[src/rtl/vector_fifo_stream.sv]
// Streaming element-wise vector adder: two show-ahead operand FIFOs feed an adder
// whose sums are buffered in an output FIFO, sequenced by an IDLE/COMPUTE/DONE FSM.

module StreamFifo #(
    parameter int WIDTH     = 16,
    parameter int ADDR_BITS = 3
) (
    input  logic             clk,
    input  logic             rst,
    input  logic             wrEn_i,
    input  logic [WIDTH-1:0] wrData_i,
    input  logic             rdEn_i,
    output logic [WIDTH-1:0] head_o,
    output logic             full_o,
    output logic             empty_o
);
    localparam int DEPTH = 1 << ADDR_BITS;
    localparam int CW    = ADDR_BITS + 1;

    logic [WIDTH-1:0]     mem_q [DEPTH];
    logic [ADDR_BITS-1:0] wrPtr_q, rdPtr_q;
    logic [CW-1:0]        count_q;
    logic                 doWrite, doRead;

    assign full_o  = (count_q == CW'(DEPTH));
    assign empty_o = (count_q == '0);
    assign head_o  = mem_q[rdPtr_q];
    assign doRead  = rdEn_i && !empty_o;
    // A write into a full FIFO still lands when the head is popped in the same cycle.
    assign doWrite = wrEn_i && (!full_o || doRead);

    always_ff @(posedge clk) begin
        if (doWrite) begin
            mem_q[wrPtr_q] <= wrData_i;
        end
    end

    always_ff @(posedge clk) begin
        if (rst) begin
            wrPtr_q <= '0;
            rdPtr_q <= '0;
            count_q <= '0;
        end else begin
            if (doWrite) begin
                wrPtr_q <= wrPtr_q + ADDR_BITS'(1);
            end
            if (doRead) begin
                rdPtr_q <= rdPtr_q + ADDR_BITS'(1);
            end
            if (doWrite && !doRead) begin
                count_q <= count_q + CW'(1);
            end else if (doRead && !doWrite) begin
                count_q <= count_q - CW'(1);
            end
        end
    end
endmodule

module vector_fifo_stream #(
    parameter int DATA_WIDTH    = 16,
    parameter int LENGTH_BITS   = 8,
    parameter int BUFFER_LENGTH = 3
) (
    input  logic                   clk,
    input  logic                   rst,
    input  logic                   data_in_v1_en,
    input  logic [DATA_WIDTH-1:0]  data_in_v1,
    output logic                   data_in_v1_full,
    input  logic                   data_in_v2_en,
    input  logic [DATA_WIDTH-1:0]  data_in_v2,
    output logic                   data_in_v2_full,
    input  logic                   data_out_en,
    output logic [DATA_WIDTH-1:0]  data_out,
    output logic                   data_out_empty,
    input  logic [LENGTH_BITS-1:0] vector_length,
    input  logic                   start,
    output logic                   done,
    output logic                   idle,
    output logic                   ready
);
    typedef enum logic [1:0] {IDLE, COMPUTE, DONE} state_t;

    state_t                 state_q, state_d;
    logic [LENGTH_BITS-1:0] len_q, len_d, cnt_q, cnt_d, cntInc;
    logic [DATA_WIDTH-1:0]  dataOut_q;
    logic [DATA_WIDTH-1:0]  v1Head, v2Head, outHead, sum;
    logic                   v1Empty, v2Empty, outFull, outEmpty;
    logic                   pushSum, outRead, inWrite1, inWrite2;

    assign inWrite1 = data_in_v1_en && (state_q == COMPUTE);
    assign inWrite2 = data_in_v2_en && (state_q == COMPUTE);
    // The counter check stops consumption once the requested length is reached,
    // leaving surplus operands queued for the next operation.
    assign pushSum  = (state_q == COMPUTE) && (cnt_q != len_q) &&
                      !v1Empty && !v2Empty && !outFull;
    assign sum      = v1Head + v2Head;
    assign outRead  = data_out_en && !outEmpty;
    assign cntInc   = cnt_q + LENGTH_BITS'(1);

    StreamFifo #(.WIDTH(DATA_WIDTH), .ADDR_BITS(BUFFER_LENGTH)) v1Fifo (
        .clk(clk), .rst(rst), .wrEn_i(inWrite1), .wrData_i(data_in_v1),
        .rdEn_i(pushSum), .head_o(v1Head), .full_o(data_in_v1_full), .empty_o(v1Empty)
    );

    StreamFifo #(.WIDTH(DATA_WIDTH), .ADDR_BITS(BUFFER_LENGTH)) v2Fifo (
        .clk(clk), .rst(rst), .wrEn_i(inWrite2), .wrData_i(data_in_v2),
        .rdEn_i(pushSum), .head_o(v2Head), .full_o(data_in_v2_full), .empty_o(v2Empty)
    );

    StreamFifo #(.WIDTH(DATA_WIDTH), .ADDR_BITS(BUFFER_LENGTH)) outFifo (
        .clk(clk), .rst(rst), .wrEn_i(pushSum), .wrData_i(sum),
        .rdEn_i(outRead), .head_o(outHead), .full_o(outFull), .empty_o(outEmpty)
    );

    always_comb begin
        state_d = state_q;
        len_d   = len_q;
        cnt_d   = cnt_q;
        case (state_q)
            IDLE: begin
                if (start) begin
                    state_d = COMPUTE;
                    len_d   = vector_length;
                    cnt_d   = '0;
                end
            end
            COMPUTE: begin
                if (pushSum) begin
                    cnt_d = cntInc;
                end
                if ((len_q == '0) || (pushSum && (cntInc == len_q))) begin
                    state_d = DONE;
                end
            end
            DONE: begin
                if (outEmpty) begin
                    state_d = IDLE;
                end
            end
            default: state_d = IDLE;
        endcase
    end

    always_ff @(posedge clk) begin
        if (rst) begin
            state_q   <= IDLE;
            len_q     <= '0;
            cnt_q     <= '0;
            dataOut_q <= '0;
        end else begin
            state_q <= state_d;
            len_q   <= len_d;
            cnt_q   <= cnt_d;
            if (outRead) begin
                dataOut_q <= outHead;
            end
        end
    end

    assign data_out       = dataOut_q;
    assign data_out_empty = outEmpty;
    assign idle           = (state_q == IDLE);
    assign ready          = (state_q == COMPUTE);
    assign done           = (state_q == DONE);
endmodule

[config.mk]
export PLATFORM = asap7
export DESIGN_NAME = vector_fifo_stream
export DESIGN_NICKNAME = d
export VERILOG_FILES = /design/src/rtl/vector_fifo_stream.sv
export SDC_FILE = /design/constraint.sdc
export NUM_CORES = 1
export LEC_CHECK = 0
export ABC_AREA = 1
export BUFFER_PORTS_ARGS = -buffer_cell BUFx2_ASAP7_75t_R
export CAP_MARGIN = 30
export CORE_ASPECT_RATIO = 1.2
export CORE_MARGIN = 1
export CORE_UTILIZATION = 50
export CORNER = BC
export CTS_CLUSTER_DIAMETER = 8
export CTS_CLUSTER_SIZE = 28
export DETAILED_ROUTE_END_ITERATION = 10
export PLACE_DENSITY = 0.79
export SLEW_MARGIN = 15
export SYNTH_ARGS = -nofsm -noshare
export SYNTH_HDL_FRONTEND = slang
export SYNTH_SLANG_ARGS = --single-unit
[constraint.sdc]
# times in ps, capacitances in fF
create_clock -name clk -period 340 [get_ports clk]
set_input_delay 17 -clock clk [delete_from_list [all_inputs] [get_ports clk]]
set_output_delay 17 -clock clk [all_outputs]
set_load 1 [all_outputs]
Word level (Yosys, flattened, before mapping). Memories as Yosys holds them, arrays and structs flattened. A register that Yosys moved wholly into a read port is not among the register bits. Cells that the tools add are included. W data, S select, Z words.

Bitwise operators: 0. Reduce and logical (&&, ||, !) cells: 48. Div/mod/pow operators: 0. Shifts and indexed selects: 0. Add/subtract/negate cells: 14. Multipliers: 0. Multiplexer cells: 23. $lt $le $gt $ge: 0. Equal/unequal tests: 11.

Operators with widths (number): $mux W4 (6); $logic_and A1 B1 Y1 (20); $add A3 B1 Y3 const B (6); $add A16 B16 Y16 (1); $mux W8 (2); $pmux W8 S2 (1); $add A4 B1 Y4 const B (3); $eq A4 B4 Y1 const B (3); $logic_not A1 Y1 (12); $logic_not A4 Y1 (3); $mux W3 (4); $sub A4 B1 Y4 const B (3); $add A8 B1 Y8 const B (1); $eq A8 B8 Y1 (1); $logic_not A8 Y1 (1); $ne A8 B8 Y1 (1); $reduce_bool A2 Y1 (4); $mux W1 (6); $mux W2 (3); $ne A2 B1 Y1 const B (3); $pmux W2 S3 (1); $reduce_and A3 Y1 (2); $logic_or A1 B1 Y1 (4); $eq A2 B1 Y1 const B (1); other kinds (4) (4).

Latch bits: 0. Bits of input ports: 46. Register bits: 48. RAM bits: 384. Memories kept: 3. Logic and storage cells: 111. Bits in read-only memories: 0.

Memory list: outFifo.mem_q (words 8, width 16, rd ports 1, clocked after memory_dff 1, wr ports 1, line 20) `logic [WIDTH-1:0] mem_q [DEPTH];`; v1Fifo.mem_q (words 8, width 16, rd ports 1, clocked after memory_dff 1, wr ports 1, line 20); v2Fifo.mem_q (words 8, width 16, rd ports 1, clocked after memory_dff 1, wr ports 1, line 20).

Logic depth before layout (Yosys ltp). Gate-level depths: netlist of the first run.

Depth in word-level cells: 12. Mapped depth: 20. Gate-level depth less buffers: 17.

Cells and area by module. Synthesis of the first run repeated with hierarchy kept, for this count alone.

Cell total of the unflattened synthesis: 2514. Area total of the unflattened synthesis: 322.816 um^2.

Modules (own cells, without submodules): StreamFifo (v1Fifo) (sequential area each 41.116 um^2, area an instance 96.097 um^2, cells an instance 747, instances 1); StreamFifo (v2Fifo) (sequential area each 41.116 um^2, area an instance 94.245 um^2, cells an instance 729, instances 1); StreamFifo (outFifo) (sequential area each 41.116 um^2, area an instance 92.364 um^2, cells an instance 697, instances 1); vector_fifo_stream (sequential area each 9.914 um^2, area an instance 40.110 um^2, cells an instance 341, instances 1).

Least setup slack after synthesis of the first run. OpenSTA, ideal clock, no wires.

Kind: flip-flop to flip-flop. Start point: register (tool-made name). End point: memory outFifo.mem_q[0][10]. Arrival time: 310.7 ps. Cell stages (with the launch flop): 18. Setup slack: 17.6 ps. Library setup time: 11.7 ps. Cells stage by stage: DFFHQNx1 BUFx6f BUFx3 AOI21x1 AND2x2 OAI21x1 NAND2x1 NAND2x1 INVx1 FAx1 INVx1 OAI21x1 NOR2x1 NAND2x1 AOI21x1 AO21x1 XOR2x2 AOI21x1.

RTL lines (line): end: declaration (20).

==> results.toml, run 1 <==
[clock_network]
cts_tree = "built"
path_clk_slew_ps = 17
h-tree-depth = 1
cts.sinks = 454
cts_buffer_depth = 3
insertion_delay_ps = 77
cts_root_buffer = "BUFx8"
cts-buffers-inserted = 25

[global_route]
track_usage_pct = 10.6
grt_max_degree = 42
grt_pass1_vias = 21900
gr-total-overflow = 0
grt_pass1_wl_um = 11000

[pwr]
p_leak_nw = 259
ir_drop_v = 0.00870
powerDensity_nw_per_um2 = 20500

[cells_and_area]
fin_nets = 2971
layout_common_cells = "DFFHQNx1 (452), NAND2x1 (360), AO21x1 (291)"
area_growth_pct = 10.2
drive_gt1_share_pct = 30.1
nFillCells = 3186
antenna_cells = 0
layout_commonest_cell = "DFFHQNx1"
final_area_um2 = 373
multi_input_area_um2 = 182
register_area_um2 = 132

[floorplan]
core-area_um2 = 672
fp-row-count = 105
start_util_pct = 50.4
die_h_um = 30.5
ios = 68
die_w_um = 25.8
die_area_um2 = 786

[place]
gp_congestion = 0.582
dp_hpwl_um = 4770
dpl_cell_area_um2 = 345
io_buffer_count = 67

[yosys]
syn_inst = 2688
yosys.area_share.xor_xnor_pct = 2.04
synth_simple_gate_area_share_pct = 21.2
avgSynthCellArea_um2 = 0.126
synth_compound_area_share_pct = 30.0
synth_nets = 2739
netlist_area_um2 = 339
yosysWarnings = 1
yosysSeqAreaShare_pct = 39.1
ys_ff_latch = 454
synth_comb_area_leader = "compound AO/OA/AOI/OAI gates"
yosys.area_share.adder_pct = 0.301
ys_types = 37

[sta]
period_share_pct = 98.5
slew_viol_final = 0
setup_tns_ps = 0
clock_skew_ps = 10.5
fin_crit_ps = 335
worstMarginPinSlew_ps = 159
setup_violations = 0
clock.fmax_ghz = 2.98
hold_viol_final = 0
relSlewSlack_pct = 50.4
rsz0062_at_grt = "yes"

[setup_path]
worstPathArrival_ps = 396
cp-end-kind = "flop"
start_kind = "flop"
cp_max_fo = 24
timing_worst_setup_path_type = "flop to flop"
cp.required_ps = 401

[routing]
drc = 0
postRouteAntennaNets = 0
m4_length_um = 625
wl_per_cell_um = 2.22
drtIter0Drc = 440
wirelength_um = 6990
first_pass_iters = 4
m3RoutedLength_um = 3710
routedLengthm2_um = 2550
vias = 23300
via_per_inst = 7.41

[status]
status = "finished, final reports clean"

[worst_hold_path]
hp-start = "data_in_v2[9]"
hold_class = "input pin to flop"

[run]
maxCapViolCount = 0
layer usage:
layer,vias up,share of wire (%),global-route usage (%)
M5,0,1.5,1.23
M3,1196,53,23.9
M1,9251,-,-
M4,84,8.9,1.26
M6,0,0,0
M2,12800,36,24.2
M7,-,0,0
kinds of logic (layout without fill, tap and decap cells):
kind of cell | after synthesis | in the layout
XOR/XNOR | 43 | 43
AND/OR/NAND/NOR | 808 | 808
AO/OA/AOI/OAI | 965 | 965
buffers and inverters | 413 | 663
flip-flops | 454 | 454
adder cells (fa/ha/maj) | 5 | 5
synth_stat cells:
library cell	n	area, um^2
AND2x2	129	11.3
AND3x1	82	7.17
AND4x1	6	0.612
AO21x1	291	25.5
AO21x2	1	0.102
AO221x1	12	1.75
AO22x1	2	0.262
AO32x1	1	0.117
AOI211x1	13	2.27
AOI21x1	226	26.4
AOI22x1	1	0.146
BUFx12f	3	0.787
BUFx2	124	9.04
BUFx3	20	1.75
BUFx4	2	0.204
BUFx4f	8	0.933
BUFx6f	8	1.17
DFFHQNx1	454	132
FAx1	5	1.02
INVx1	241	10.5
INVx2	5	0.292
INVx3	2	0.146
NAND2x1	362	31.7
NAND2x2	6	0.875
NAND3x1	4	0.642
NOR2x1	204	17.8
NOR2x2	8	1.17
OA211x2	15	1.75
OA21x2	257	26.2
OAI21x1	144	16.8
OAI22x1	2	0.292
OR2x2	1	0.0875
OR3x1	4	0.350
OR5x1	2	0.233
XNOR2x2	15	2.41
XOR2x1	1	0.175
XOR2x2	27	4.33
registers in the layout (all words and copies together), names as in the netlist, named ones only:
signal and count:
outFifo.mem_q 128, v1Fifo.mem_q 128, v2Fifo.mem_q 128, data_out 16, cnt_q 8, len_q 8, outFifo.count_q 4, v1Fifo.count_q 4
v2Fifo.count_q 4, outFifo.rdPtr_q 3, outFifo.wrPtr_q 3, v1Fifo.rdPtr_q 3, v1Fifo.wrPtr_q 3, v2Fifo.rdPtr_q 3, v2Fifo.wrPtr_q 3, state_q 2
worst max-delay path, cell delays in order, from the launching register on:
cell and delay [ps]:
DFFHQNx2 49, BUFx10 25, BUFx6f 23, AOI21x1 13, NAND2x1 10, AOI21x1 13
NOR2x2 16, NOR2x1 21, NOR2x1 22, NAND2x1 17, INVx1 10, AOI21x1 10
OAI21x1 14, AOI21x1 13, XOR2x2 33, AOI21x1 14
what timing repair did:
action	4_1_cts	5_1_grt
setup buffers	0	12
endpoints found under the setup margin	0	43
hold buffers	198	3
hold endpoints to repair	289	4
gates resized for setup	0	6
power breakdown:
| part | switching, W | internal [W] |
|---|---|---|
| clock network | 0.000824 | 0.000726 |
| registers | 0.000186 | 0.00248 |
| logic | 0.00203 | 0.00143 |
| total | 0.00304 | 0.00463 |
stage by stage:
step / setup WS [ps] / power [W] / instances / util, % / hold WS, ps
6_report: 4.97 / 0.00767 / 3148 / 55.5 / 2.94
4_1_cts: 6.33 / 0.00756 / 3133 / 55.3 / 0.0487
3_3_place_gp: 16.0 / 0.00596 / 2890 / 51.4 / 34.1
2_1_floorplan: 17.6 / 0.00557 / 2688 / - / 22.6
5_1_grt: -1.32 / 0.00787 / 3148 / 55.5 / 1.60
3_5_place_dp: 8.70 / 0.00601 / 2890 / 51.4 / 34.2
worst paths after layout:
kind,to,slack (ps),depth (start not counted)
min reg2reg,outFifo.mem_q[7][3],43,2
max reg2reg,outFifo.mem_q[4][11],5,15
max,outFifo.mem_q[4][11],5,15
min,v2Fifo.mem_q[7][9],3,5
final cells by class:
type | count | share of cell area (%)
clock buffer | 27 | 2.12
clock inverter | 18 | 1.12
inverter | 248 | 2.94
multi-input combinational | 1821 | 48.6
sequential | 454 | 35.5
tap | 210 | 1.64
timing repair buffer | 370 | 8.08
(Power assumes the default switching activity.)
==> run 2: changes to the inputs <==
--- a/config.mk
+++ b/config.mk
@@ -6,7 +6,6 @@
 export NUM_CORES = 1
 export LEC_CHECK = 0
 export ABC_AREA = 1
-export BUFFER_PORTS_ARGS = -buffer_cell BUFx2_ASAP7_75t_R
 export CAP_MARGIN = 30
 export CORE_ASPECT_RATIO = 1.2
 export CORE_MARGIN = 1
@@ -15,6 +14,7 @@
 export CTS_CLUSTER_DIAMETER = 8
 export CTS_CLUSTER_SIZE = 28
 export DETAILED_ROUTE_END_ITERATION = 10
+export DONT_BUFFER_PORTS = 1
 export PLACE_DENSITY = 0.79
 export SLEW_MARGIN = 15
 export SYNTH_ARGS = -nofsm -noshare
==> results.toml, run 2 (same netlist as run 1, synthesis figures left out) <==
[status]
status = "finished with violations"
failed_checks = "setup timing"

[cells_and_area]
reg_top3 = "outFifo.mem_q x128, v1Fifo.mem_q x128, v2Fifo.mem_q x128"
area_growth_pct = 10.6
fin_nets = 2978
antenna_cells = 0
utilization_pct = 55.8
drive_gt1_share_pct = 30.3
final_area_um2 = 375
layout_common_cells = "DFFHQNx1 (452), NAND2x1 (360), AO21x1 (291)"
layout_commonest_cell = "DFFHQNx1"

[sta]
whs_ps = 0.397
rsz0062_at_grt = "yes"
fin_ws_ps = -11.4
clock.fmax_ghz = 2.85
fin_crit_ps = 351
clock_skew_ps = 12.2
setup_violations = 64
slew_viol_final = 0
worstMarginPinSlew_ps = 206
relSlewSlack_pct = 35.6
hold_viol_final = 0
period_share_pct = 103

[clock_network]
cts_buffer_depth = 3
path_clk_slew_ps = 25
cts_root_buffer = "BUFx8"
insertion_delay_ps = 80
cts.sinks = 454
h-tree-depth = 1
cts-buffers-inserted = 25
cts_tree = "built"

[run]
maxCapViolCount = 0

[routing]
wirelength_um = 7070
wl_per_cell_um = 2.24
first_pass_iters = 4
postRouteAntennaNets = 0
vias = 23800
drc = 0
via_per_inst = 7.55
drtIter0Drc = 575

[place]
io_buffer_count = 0
gp_congestion = 0.575
dp_hpwl_um = 4680
dpl_cell_area_um2 = 340

[setup_path]
slowest_stage = "DFFHQNx2"
cp.required_ps = 400
cp-end-kind = "flop"
start_kind = "flop"
worst-path-buf-inv = 3
crit_chain = "BUFx6f, NAND2x1, AO21x1, NAND2x1, AOI21x1, NOR2x1, INVx1, OAI21x1, INVx1, OAI21x1, AOI21x1, OAI21x1, XOR2x2, AOI21x1"
crit_family = "compound AO/OA/AOI/OAI gates"
cp_num_cells = 14
worstPathArrival_ps = 411
cpPeakStageDelay_ps = 51
timing_worst_setup_path_type = "flop to flop"
r2r_cells = 14
cp_max_fo = 40

[global_route]
grt_pass1_vias = 22300
grt_max_degree = 43
grt_pass1_wl_um = 11200
track_usage_pct = 10.7
gr-total-overflow = 0

[pwr]
powerDensity_nw_per_um2 = 20600
p_leak_nw = 261
ir_drop_v = 0.00896
p_total_w = 0.00772

[floorplan]
die_h_um = 30.5
fp-row-count = 105
start_util_pct = 50.4
die_area_um2 = 786
ios = 68
die_w_um = 25.8
core-area_um2 = 672

[worst_hold_path]
hold_depth = 6
hold_class = "input pin to flop"
run 2: where the power goes:
| group | total [W] | internal (W) | switching [W] |
|---|---|---|---|
| combinational | 0.00342 | 0.00141 | 0.00201 |
| clock | 0.00164 | 0.000804 | 0.000831 |
| sequential | 0.00266 | 0.00248 | 0.000183 |
run 2: path summary, 6_finish.rpt:
kind / end / slack (ps) / start
min reg2reg: flop / 42 / v1Fifo.rdPtr_q[2]
max: outFifo.mem_q[2][13] / -11 / flop
min: v1Fifo.mem_q[3][13] / 0.4 / data_in_v1[13]
max reg2reg: outFifo.mem_q[2][13] / -11 / flop
run 2: what timing repair did:
item	4_1_cts	5_1_grt
setup buffers	0	6
hold buffers	281	0
resized for setup	0	5
setup endpoints to repair	0	61
endpoints found under the hold margin	311	0
run 2: layout make-up:
class,instances,area (um^2)
Tap cell,210,6.12
Multi-Input combinational cell,1821,182
Clock inverter,14,4.13
Fill cell,3127,297
Sequential cell,454,132
Timing Repair Buffer,377,30.5
Clock buffer,30,8.88
Inverter,248,11.0
run 2: per-layer routing:
metal | wire length [um] | vias up | GRT usage (%)
M5 | 127 | 0 | 1.54
M7 | 0 | - | 0
M6 | 0 | 0 | 0
M1 | - | 9264 | -
M3 | 3730 | 1307 | 24.2
M4 | 660 | 108 | 1.34
M2 | 2560 | 13100 | 24.5
run 2: worst min-delay path: cells and delay by family:
family | cells | cell delay [ps]
compound gates | 1 | 16
buf+inv | 5 | 61
run 2: stage by stage:
stage               setup WS (ps)  TNS, ps  cells
finish                      -11.4     -381   3154
global placement             18.5        0   2823
detailed placement           10.3        0   2823
floorplan                    17.6        0   2688
global route                -2.10    -6.93   3154
CTS                          7.04        0   3148
